==> src/rtl/hazard_pkg.sv <==
// hazard_pkg: shared encodings, latency defaults and clog2 for the hazard unit
package hazard_pkg;
  localparam int TUSE_NONE = -1;
  localparam int TNEW_READY = 0;
  localparam int MULT_LAT_DEF = 5;
  localparam int DIV_LAT_DEF = 10;
  localparam int FWD_RF = 0;
  function automatic int clog2(input int v);
    int r;
    r = 0;
    while ((1 << r) < v) r++;
    return r;
  endfunction
endpackage

==> src/rtl/hazard_match.sv <==
// hazard_match: nearest-producer search for one D-stage source operand
module hazard_match import hazard_pkg::*; #(
  parameter int NSTG = 3,
  parameter int TW = 2,
  parameter int SW = clog2(NSTG + 1)
) (
  input  logic [4:0]         src,
  input  logic [TW-1:0]      tuse,
  input  logic [5*NSTG-1:0]  a3,
  input  logic [NSTG-1:0]    we,
  input  logic [TW*NSTG-1:0] tnew,
  output logic               stall,
  output logic [SW-1:0]      sel
);
  logic [NSTG-1:0] hit;
  for (genvar k = 0; k < NSTG; k++) begin : g_hit
    assign hit[k] = we[k] && (a3[5*k +: 5] == src);
  end
  // Scan oldest to newest so the nearest match is the one left standing.
  always_comb begin
    stall = 1'b0;
    sel = SW'(FWD_RF);
    if (src != 5'd0 && tuse != TW'(TUSE_NONE))
      for (int i = NSTG - 1; i >= 0; i--)
        if (hit[i]) begin
          stall = tuse < tnew[i*TW +: TW];
          sel = (tnew[i*TW +: TW] == TW'(TNEW_READY)) ? SW'(i + 1) : SW'(FWD_RF);
        end
  end
endmodule

==> src/rtl/hazard_unit.sv <==
// hazard_unit: Tuse/Tnew stall, forward and MDU-busy control for the D stage.
// Define HAZARD_PERF_EN to add stall_cnt/fwd_cnt performance counters.
module hazard_unit import hazard_pkg::*; #(
  parameter int NSTG = 3,
  parameter int TW = 2,
  parameter int MULT_LAT = MULT_LAT_DEF,
  parameter int DIV_LAT = DIV_LAT_DEF
) (
  input  logic                        clk,
  input  logic                        rst_n,
  input  logic [4:0]                  rs_D,
  input  logic [4:0]                  rt_D,
  input  logic [TW-1:0]               tuse_rs_D,
  input  logic [TW-1:0]               tuse_rt_D,
  input  logic                        md_use_D,
  input  logic [5*NSTG-1:0]           a3_S,
  input  logic [NSTG-1:0]             we_S,
  input  logic [TW*NSTG-1:0]          tnew_S,
  input  logic                        md_start_E,
  input  logic                        md_div_E,
  output logic                        stall,
  output logic                        flush_E,
  output logic                        md_busy,
  output logic [clog2(NSTG+1)-1:0]    fwd_rs,
  output logic [clog2(NSTG+1)-1:0]    fwd_rt
`ifdef HAZARD_PERF_EN
  ,
  output logic [31:0]                 stall_cnt,
  output logic [31:0]                 fwd_cnt
`endif
);
  localparam int SW = clog2(NSTG + 1);
  localparam int CW = clog2((MULT_LAT > DIV_LAT ? MULT_LAT : DIV_LAT) + 1);
  logic rs_stall, rt_stall;
  logic [CW-1:0] md_cnt;
  hazard_match #(.NSTG(NSTG), .TW(TW), .SW(SW)) u_rs (
    .src(rs_D), .tuse(tuse_rs_D), .a3(a3_S), .we(we_S), .tnew(tnew_S),
    .stall(rs_stall), .sel(fwd_rs)
  );
  hazard_match #(.NSTG(NSTG), .TW(TW), .SW(SW)) u_rt (
    .src(rt_D), .tuse(tuse_rt_D), .a3(a3_S), .we(we_S), .tnew(tnew_S),
    .stall(rt_stall), .sel(fwd_rt)
  );
  // A new issue always reloads; a legal program is held off by the MDU stall.
  always_ff @(posedge clk or negedge rst_n)
    if (!rst_n) md_cnt <= '0;
    else md_cnt <= md_start_E ? (md_div_E ? CW'(DIV_LAT) : CW'(MULT_LAT))
                              : md_cnt - CW'(md_cnt != '0);
  assign md_busy = md_start_E || (md_cnt != '0);
  assign stall = rs_stall || rt_stall || (md_use_D && md_busy);
  assign flush_E = stall;
`ifdef HAZARD_PERF_EN
  always_ff @(posedge clk or negedge rst_n)
    if (!rst_n) begin
      stall_cnt <= '0;
      fwd_cnt <= '0;
    end else begin
      stall_cnt <= stall_cnt + 32'(stall);
      fwd_cnt <= fwd_cnt + 32'((fwd_rs != '0 || fwd_rt != '0) && !stall);
    end
`endif
endmodule
==> config.mk <==
export PLATFORM = asap7
export DESIGN_NAME = hazard_unit
export DESIGN_NICKNAME = d
export VERILOG_FILES = /design/src/rtl/hazard_pkg.sv /design/src/rtl/hazard_match.sv /design/src/rtl/hazard_unit.sv
export SDC_FILE = /design/constraint.sdc
export NUM_CORES = 1
export LEC_CHECK = 0
export BUFFER_PORTS_ARGS = -buffer_cell BUFx2_ASAP7_75t_R
export CAP_MARGIN = 20
export CELL_PAD_IN_SITES_DETAIL_PLACEMENT = 0
export CELL_PAD_IN_SITES_GLOBAL_PLACEMENT = 1
export CORE_MARGIN = 0.75
export CORE_UTILIZATION = 36
export CORNER = WC
export CTS_CLUSTER_SIZE = 20
export DETAILED_ROUTE_END_ITERATION = 7
export PLACE_DENSITY_LB_ADDON = 0.1
export SLEW_MARGIN = 20
export SYNTH_ARGS = -nofsm -noshare
export SYNTH_HDL_FRONTEND = slang
export SYNTH_SLANG_ARGS = --single-unit
==> constraint.sdc <==
# times in ps, capacitances in fF
create_clock -name clk -period 580 [get_ports clk]
set_input_delay 116 -clock clk [delete_from_list [all_inputs] [get_ports clk]]
set_output_delay 116 -clock clk [all_outputs]
set_load 2 [all_outputs]
======== After elaboration in Yosys (flattened, before gate mapping) ========
Index checks and enable logic that the tools add are counted.
operators by class
  magnitude comparators ................... 6
  add/sub/neg operators ................... 1
  reductions and logical operators ........ 18
  muxes and demuxes ....................... 21
  equality and inequality tests ........... 8
operators with widths
  kind                                         number
  5-bit == test                                6
  2-bit 2-to-1 mux                             10
  2-bit less-than comparator                   6
  5-bit nonzero test                           2
  1-bit logical AND                            9
  1-bit 2-to-1 mux                             9
  4-bit 2-to-1 mux                             2
  2-bit zero test                              3
  2-bit != test, second input constant         2
  4-bit nonzero test                           1
  4-bit by 1-bit subtractor with 4-bit output  1
  1-bit logical OR                             3
storage, ports and cells
  input port bits ......................... 43
  output and inout bits ................... 7
  word-level logic and storage cells ...... 55
  register bits ........................... 4

======== Logic depth before layout (Yosys ltp) ========
Gate-level depths: netlist (run 1).
  word-level depth ........................ 8
  mapped depth ............................ 7
  gate-level depth less buffers ........... 6

======== Hierarchy ========
Synthesis (run 1) repeated with hierarchy kept, for this count alone.
second synthesis, totals
  cell total of the unflattened synthesis .. 124
  area, all modules ....................... 14.930 sq um
by module, submodules not included
  module        seq. area each (sq um)  area each (sq um)  cells an instance  times used
  hazard_match  0.000                   5.584              48                 2
  hazard_unit   1.516                   3.762              28                 1

======== Worst setup path before layout (run 1) ========
OpenSTA, ideal clock, no wires.
  path type ............................... input to output
  start point ............................. input port a3_S[4]
  end point ............................... output port stall
  cell stages on the path ................. 7
  arrival ................................. 412.8 ps
  data required time ...................... 464.0 ps
  buffers on the path ..................... 1
  path slack .............................. 51.2 ps
  cell sequence ........................... XOR2x2 OR4x1 OR3x2 OA21x2 OA21x2 AO211x2 BUFx2
on the way
  word-level cells in the longest chain between the ends .. 6
ends and longest elaborated chain
  element                          line                RTL
  start, declared                  hazard_unit.sv:16   input logic [5*NSTG-1:0] a3_S,
  5-bit == test                    hazard_match.sv:17  assign hit[k] = we[k] && (a3[5*k +: 5] == src);
  1-bit logical AND                hazard_match.sv:17
  1-bit 2-to-1 mux                 hazard_match.sv:25  if (hit[i]) begin
  1-bit 2-to-1 mux                 hazard_match.sv:23  if (src != 5'd0 && tuse != TW'(TUSE_NONE))
  1-bit logical OR * (2 in a row)  hazard_unit.sv:50   assign stall = rs_stall || rt_stall || (md_use_D && md_busy);
  end, declared                    hazard_unit.sv:21   output logic stall,
Every way passes the cells marked *; elsewhere a longest branch is shown, timed or not.

======== Worst setup path after layout (run 1) ========
  start point ............................. input port rt_D[3]
  end point ............................... output port stall
on the way
  word-level cells in the longest chain between the ends .. 8
ends and longest elaborated chain
  element                          line                RTL
  start, declared                  hazard_unit.sv:12   input logic [4:0] rt_D,
  5-bit == test                    hazard_match.sv:17
  1-bit logical AND                hazard_match.sv:17
  1-bit 2-to-1 mux (3 in a row)    hazard_match.sv:25
  1-bit 2-to-1 mux *               hazard_match.sv:23
  1-bit logical OR * (2 in a row)  hazard_unit.sv:50
Marks and branches as above.

==> results of run 1 <==
[worst max-delay path, stage by stage]
cell	delay, ps
BUFx2	34
XOR2x1	40
OR4x1	60
OR3x2	66
OA21x2	40
OA21x2	27
AO211x2	36
BUFx2	33
[final cells by class]
class,instances,area share
timing repair buffer,51,0.193
tie,4,0.00906
inverter,14,0.0317
sequential,4,0.0785
tap,46,0.0695
clock buffer,3,0.0113
multi-input combinational,95,0.607
[kinds of logic (layout without fill, tap and decap cells)]
group / Yosys count / in the layout / share of synthesized area
adders and majority gates: 4 / 4 / 0.0370
AOI/OAI and AO/OA: 23 / 23 / 0.194
and+or+nand+nor: 39 / 39 / 0.265
buffers and inverters: 18 / 68 / 0.0637
other: 1 / 4 / 0.00308
xor gates and xnor gates: 29 / 29 / 0.330
DFF: 4 / 4 / 0.107
[synthesized netlist by cell type]
cell type | n | area share
BUFx2 | 4 | 0.021
OR5x2 | 1 | 0.0092
AO21x1 | 3 | 0.018
OA211x2 | 4 | 0.033
OR3x2 | 1 | 0.0072
AND3x2 | 2 | 0.014
OR4x1 | 4 | 0.029
XNOR2x2 | 13 | 0.15
NOR2x1 | 3 | 0.018
XOR2x2 | 14 | 0.16
OR3x1 | 5 | 0.031
AO211x2 | 2 | 0.033
NAND2x1 | 4 | 0.025
XOR2x1 | 1 | 0.012
OR5x1 | 1 | 0.0082
MAJx2 | 4 | 0.037
AND2x2 | 7 | 0.043
INVx1 | 14 | 0.043
OAI21x1 | 2 | 0.016
AOI21x1 | 1 | 0.0082
AND5x1 | 1 | 0.0082
AO22x1 | 3 | 0.028
AND3x1 | 4 | 0.025
NAND3x1 | 1 | 0.011
TIEHIx1 | 1 | 0.0031
DFFASRHQNx1 | 4 | 0.11
OA21x2 | 8 | 0.058
XNOR2x1 | 1 | 0.012
AND4x1 | 5 | 0.036
[layer usage]
| layer | vias up | global-route usage | share of wire |
|---|---|---|---|
| M3 | 76 | 0.161 | 0.48 |
| M4 | 20 | 0.0240 | 0.074 |
| M5 | 0 | 0.0276 | 0.053 |
| M1 | 510 | - | - |
| M2 | 633 | 0.149 | 0.39 |
| M7 | - | 0 | 0 |
| M6 | 0 | 0 | 0 |
[final timing paths]
path	cells past startpoint	end	start	slack (ps)
max in group asynchronous	1	md_cnt[3]	rst_n	507
max	8	stall	rt_D[3]	10
max reg2reg	4	md_cnt[1]	md_cnt[0]	300
min in group clk	2	md_cnt[1]	md_start_E	98
min	1	md_cnt[1]	rst_n	59
min reg2reg	2	md_cnt[3]	md_cnt[3]	110
[metrics by stage]
| stage | hold slack (ps) | worst slack (ps) | area, sq um |
|---|---|---|---|
| final | 58.6 | 9.87 | 19.3 |
| after global routing | 57.5 | 0.890 | 19.3 |
| after CTS | 58.8 | 10.1 | 19.3 |
| after detailed placement | 110 | 10.5 | 19.1 |
| after global placement | 106 | 13.3 | 19.1 |
| after floorplan | 87.8 | 51.2 | 14.3 |
[power breakdown]
group	total, W	switching [W]	internal [W]
Clock	0.00000637	0.00000233	0.00000404
Combinational	0.0000222	0.00000881	0.0000132
Sequential	0.00000714	0.000000842	0.00000629
==> impl_metrics.toml, run 1 <==
[clock_network]
cts_root_buf = "BUFx2"
path_clk_slew_ps = 14
clockBufferDepth = 2
holdBufCountCts = 0
numCtsBuffers = 3
clk_latency_ps = 49
cts_setup_buffers = 0
cts.sinks = 4
cts_tree = "done"
ctsResizeCount = 0
htreeDepth = 1

[finish]
finish.utilization = 0.496
seqCellArea_sq_um = 1.52
finalNonFillerCells = 217
multi_input_area_sq_um = 11.7
reg_top3 = "md_cnt x4"
diodes = 0
nets = 216
largest_reg_flops = 4
mostFrequentLayoutCells = "54 x BUFx2, 14 x INVx1, 14 x XOR2x2"
layout_commonest_cell = "BUFx2"
top_register = "md_cnt"
filler_cell_count = 225
final_layout_size_suffix_gt1_frac = 0.643
synthToLayoutAreaGrowth_pct = 36.1

[sta]
period_needed_ps = 570
fmax_ghz = 1.75
fin_setup_tns_ps = 0
finalSetupViolCount = 0
slew_violations = 0
rsz0062_at_grt = "no"
worst_slew_pin_slew_ps = 69.4
finalCritPeriodShare = 0.983
slew-limit-headroom = 0.783
skew_ps = 2.08
hold_viol = 0

[placed_design]
hpwl_microns = 313
port-buffer-count = 49
dp_cells = 214
place.gp.congestion = 0.514

[drt]
ant_nets = 0
viasPerCell = 5.71
wl_microns = 337
wl_m4_microns = 25
vias = 1239
drt_iter0_drc = 10
wl_m3_microns = 162
drc = 0
drtPass1Iterations = 2
wl_per_cell_microns = 1.55
drt-m2-wl_microns = 130

[yosys]
netlist_instances = 118
ys_ff_latch = 4
yosys.cell_types.count = 29
ys_seq_area_frac = 0.107
syn_area_per_cell_sq_um = 0.120
netlist_area_sq_um = 14.2
yosys_warnings = 1

[pwr]
leakage_nw = 206
ir_worst_vdd_uv = 664
fin_total_pwr_w = 0.0000357
pwr_density_cell_nw_per_um2 = 1850

[global_routing]
grt.overflow.total = 0
grt_max_degree = 8
grt_pass1_vias = 1329
grt_pass1_wl_microns = 567
grtUsageTotal = 0.0748

[floorplan]
initial_core_util = 0.365
die_area_sq_um = 60.5
io_pins = 50
die_h_microns = 7.78
die_w_microns = 7.78
fp.coreArea_sq_um = 38.9
fp-row-count = 23

[min_path]
min_path_type = "primary input to asynchronous set/reset pin"

[critical_path]
cp.required_ps = 464
criticalPathCategory = "primary input to output port"
cp-end-kind = "output port"
cp_max_fo = 5
start_kind = "primary input"
critPathArrivalTime_ps = 454

[status]
status = "completed"

[flow_run]
maxCapViolations = 0
No activity file was read; power rests on OpenSTA's default activity.
==> run 2: changes to the inputs <==
Settings changed: CTS_CLUSTER_DIAMETER set to 15, PLACE_DENSITY set to 0.9, PLACE_DENSITY_LB_ADDON 0.1 to not set, RECOVER_POWER set to 50.
==> run 2 against run 1 <==
Effect of this change: register-to-register slack about the same; sequential share of layout area about the same; total power decreased by 0.54%; critical path depth unchanged; setup slack improved by 1.9 ps; via count decreased by 1.7%; fmax increased by 0.33%; first-iteration DRC count increased by 60%; sequential power about the same; combinational power about the same; wire length decreased by 5.3%.
==> impl_metrics.toml, run 2 (same netlist as run 1, synthesis figures left out) <==
[sta]
holdWs_ps = 59.4
finalSetupViolCount = 0
finalCritPeriodShare = 0.980
fmax_ghz = 1.76
period_needed_ps = 568
slew_violations = 0
skew_ps = 1.79
worst_slew_pin_slew_ps = 73.5
hold_viol = 0
fin_setup_tns_ps = 0
rsz0062_at_grt = "no"
slew-limit-headroom = 0.770

[min_path]
min_path_type = "primary input to asynchronous set/reset pin"

[drt]
wl_m4_microns = 27
wl_microns = 319
wl_per_cell_microns = 1.48
drtPass1Iterations = 3
vias = 1218
drt-m2-wl_microns = 113
drc = 0
drt_iter0_drc = 16
wl_m3_microns = 166
ant_nets = 0
viasPerCell = 5.64

[finish]
layout_commonest_cell = "BUFx2"
nets = 215
synthToLayoutAreaGrowth_pct = 35.6
final_layout_size_suffix_gt1_frac = 0.641
largest_reg_flops = 4
postLayoutCellArea_sq_um = 19.2
reg_top3 = "md_cnt x4"
mostFrequentLayoutCells = "53 x BUFx2, 14 x INVx1, 14 x XOR2x2"
filler_cell_count = 212
top_register = "md_cnt"
seqCellArea_sq_um = 1.52
diodes = 0
multi_input_area_sq_um = 11.7

[placed_design]
place.gp.congestion = 0.523
port-buffer-count = 49
hpwl_microns = 303
placed_cell_area_sq_um = 19.0

[clock_network]
numCtsBuffers = 3
cts_tree = "done"
cts_root_buf = "BUFx2"
ctsResizeCount = 0
path_clk_slew_ps = 14
clockBufferDepth = 2
holdBufCountCts = 0
cts_setup_buffers = 0
htreeDepth = 1
clk_latency_ps = 49
cts.sinks = 4

[global_routing]
grt_pass1_vias = 1316
grt_max_degree = 8
grt.overflow.total = 0
grt_pass1_wl_microns = 533
grtUsageTotal = 0.0688

[floorplan]
io_pins = 50
die_h_microns = 7.78
fp.coreArea_sq_um = 38.9
initial_core_util = 0.365
die_w_microns = 7.78
die_area_sq_um = 60.5
fp-row-count = 23

[status]
status = "completed"

[critical_path]
cp_max_fo = 5
critPathTopFamily = "simple AND/OR/NAND/NOR gates"
critPathArrivalTime_ps = 452
crit_chain = "BUFx2 -> XOR2x1 -> OR4x1 -> OR3x2 -> OA21x2 -> OA21x2 -> AO211x2 -> BUFx2"
cp.required_ps = 464
cp-end-kind = "output port"
crit_buf_inv = 2
start_kind = "primary input"
criticalPathCategory = "primary input to output port"
cp_slowest_cell = "OR3x2"
slowest_delay_ps = 65

[pwr]
leakage_nw = 206
pwr_density_cell_nw_per_um2 = 1850
ir_worst_vdd_uv = 688

[flow_run]
maxCapViolations = 0
## run 2: final timing paths
kind | startpoint | end | slack, ps | depth (start not counted)
min reg2reg | md_cnt[3] | md_cnt[3] | 108 | 2
max in group asynchronous | rst_n | md_cnt[0] | 507 | 1
min | rst_n | md_cnt[1] | 59 | 1
max | rt_D[3] | stall | 12 | 8
min in group clk | md_start_E | md_cnt[1] | 98 | 2
max reg2reg | md_cnt[0] | md_cnt[1] | 301 | 4
## run 2: power breakdown
group          internal, W  switching (W)  leakage, nW
logic            0.0000132     0.00000871          193
clock network   0.00000404     0.00000231         2.83
registers       0.00000629    0.000000835         9.99
## run 2: metrics by stage
step                       util  worst slack, ps   power, W  instances
after floorplan               -             51.2  0.0000219        121
after global placement    0.489             12.5  0.0000290        213
after detailed placement  0.489             9.43  0.0000293        213
after CTS                 0.494             9.91  0.0000357        216
after global routing      0.494             2.01  0.0000372        216
final                     0.494             11.7  0.0000355        216
## run 2: routing by layer
layer / vias to the layer above / part of all wire / global-route usage
M1: 508 / - / -
M2: 612 / 0.35 / 0.131
M3: 78 / 0.52 / 0.160
M4: 20 / 0.085 / 0.0212
M5: 0 / 0.038 / 0.0179
M6: 0 / 0 / 0
M7: - / 0 / 0
## run 2: area by class of cell
class,count,area share
inverter,14,0.0318
tie,4,0.00910
tap,46,0.0697
clock buffer,3,0.0114
sequential,4,0.0788
multi-input combinational,95,0.610
timing repair buffer,50,0.190
## run 2: worst register-to-register path, stage delays in order, from the launching register on
cell and delay (ps):
DFFASRHQNx1 104, NAND2x1 30, AO21x1 36, OA211x2 54
AOI21x1 21
==> run 3: changes to the inputs <==
Settings changed: BUFFER_PORTS_ARGS -buffer_cell BUFx2_ASAP7_75t_R to not set, CORE_UTILIZATION 36 to 45, DONT_BUFFER_PORTS set to 1, PLACE_DENSITY 0.9 to 0.87.
==> run 3 against run 2 <==
Effect of this change: hold slack got worse by 25 ps; non-clock buffer count fell by 50; critical endpoint is now flush_E; highest routed layer unchanged; clock-buffer cell count did not move; sequential power barely moved; utilization rose by 1.9 points.
==> impl_metrics.toml, run 3 (same netlist as run 1, synthesis figures left out) <==
[flow_run]
maxCapViolations = 0

[critical_path]
criticalPathCategory = "primary input to output port"
cp_max_fo = 5
cp_slowest_cell = "OR3x2"
start_kind = "primary input"
cp.required_ps = 464
slowest_delay_ps = 66
crit_top_cell = "OA21x2"
cp-end-kind = "output port"
critPathArrivalTime_ps = 390
crit_chain = "XOR2x2 -> OR4x1 -> OR3x2 -> OA21x2 -> OA21x2 -> AO211x2"

[pwr]
pwr_density_cell_nw_per_um2 = 1840
ir_worst_vdd_uv = 1040
leakage_nw = 153

[clock_network]
numCtsBuffers = 3
cts_setup_buffers = 0
clk_latency_ps = 48
cts_root_buf = "BUFx2"
ctsResizeCount = 0
holdBufCountCts = 0
cts_tree = "done"
cts.sinks = 4
path_clk_slew_ps = 14
htreeDepth = 1
clockBufferDepth = 2

[finish]
largest_reg_flops = 4
final_layout_size_suffix_gt1_frac = 0.492
diodes = 0
mostFrequentLayoutCells = "14 x INVx1, 14 x XOR2x2, 13 x XNOR2x2"
reg_top3 = "md_cnt x4"
finalNonFillerCells = 160
nets = 165
synthToLayoutAreaGrowth_pct = 8.64
top_register = "md_cnt"

[global_routing]
grt.overflow.total = 0
grt_pass1_wl_microns = 429
grtUsageTotal = 0.0662
grt_max_degree = 8
grt_pass1_vias = 1087

[sta]
fmax_ghz = 1.98
fin_setup_tns_ps = 0
worst_slew_pin_slew_ps = 70.9
rsz0062_at_grt = "no"
period_needed_ps = 506
skew_ps = 1.70
finalSetupViolCount = 0
slew_violations = 0
hold_viol = 0
finalCritPeriodShare = 0.872
slew-limit-headroom = 0.778

[drt]
ant_nets = 0
wl_microns = 269
viasPerCell = 6.54
drtPass1Iterations = 2
drc = 0
drt_iter0_drc = 40
vias = 1046
wl_per_cell_microns = 1.68

[min_path]
min_path_type = "primary input to asynchronous set/reset pin"

[floorplan]
fp-row-count = 20
die_w_microns = 7.11
fp.coreArea_sq_um = 30.0
die_h_microns = 7.11
io_pins = 50
die_area_sq_um = 50.6
initial_core_util = 0.472

[placed_design]
hpwl_microns = 250
place.gp.congestion = 0.513
port-buffer-count = 0
dp_cells = 157

[status]
status = "completed"
## run 3: cell types whose count changed in the layout (fill, tap and decap cells not counted)
| cell | delta |
|---|---|
| BUFx2 | -50 |
## run 3: layer usage
metal,GRT usage,wire [microns],up-vias
M1,-,-,409
M7,0,0,-
M6,0,0,0
M4,0.0345,43,24
M2,0.126,86,515
M3,0.129,117,98
M5,0.0348,22,0
## run 3: worst max-delay path: cells and delay by family
kind	cells	cell delay, ps
and+or+nand+nor	2	125
xor gates and xnor gates	1	36
AOI/OAI and AO/OA	3	113
## run 3: metrics by stage
stage	power, W	util	cell area, sq um	hold WS, ps	setup WS [ps]
detailed placement	0.0000221	0.506	15.2	87.8	74.6
global route	0.0000294	0.513	15.4	33.5	67.9
CTS	0.0000284	0.513	15.4	34.4	74.6
global placement	0.0000220	0.506	15.2	87.8	75.1
finish	0.0000284	0.513	15.4	34.9	74.1
floorplan	0.0000219	-	14.3	87.8	51.2
## run 3: cell type report
cell class / count / area (sq um)
clock buffers: 3 / 0.219
tie cells: 4 / 0.175
multi-input cells: 95 / 11.7
flip-flops and latches: 4 / 1.52
fillers: 161 / 14.6
well taps: 40 / 1.17
inverters: 14 / 0.612
## run 3: power breakdown
| part | internal, W | total, W | switching (W) |
|---|---|---|---|
| combinational | 0.0000100 | 0.0000149 | 0.00000479 |
| sequential | 0.00000629 | 0.00000712 | 0.000000820 |
| clock | 0.00000404 | 0.00000631 | 0.00000227 |
## run 3: worst paths after layout
kind                             from        end  slack (ps)  cells after the start
hold / removal                  rst_n  md_cnt[1]          35                      0
setup reg to reg            md_cnt[0]  md_cnt[0]         288                      3
hold reg to reg             md_cnt[3]  md_cnt[3]         108                      2
min in group clk           md_start_E  md_cnt[1]          56                      1
max in group asynchronous       rst_n  md_cnt[2]         529                      0
setup / recovery              a3_S[4]    flush_E          74                      6
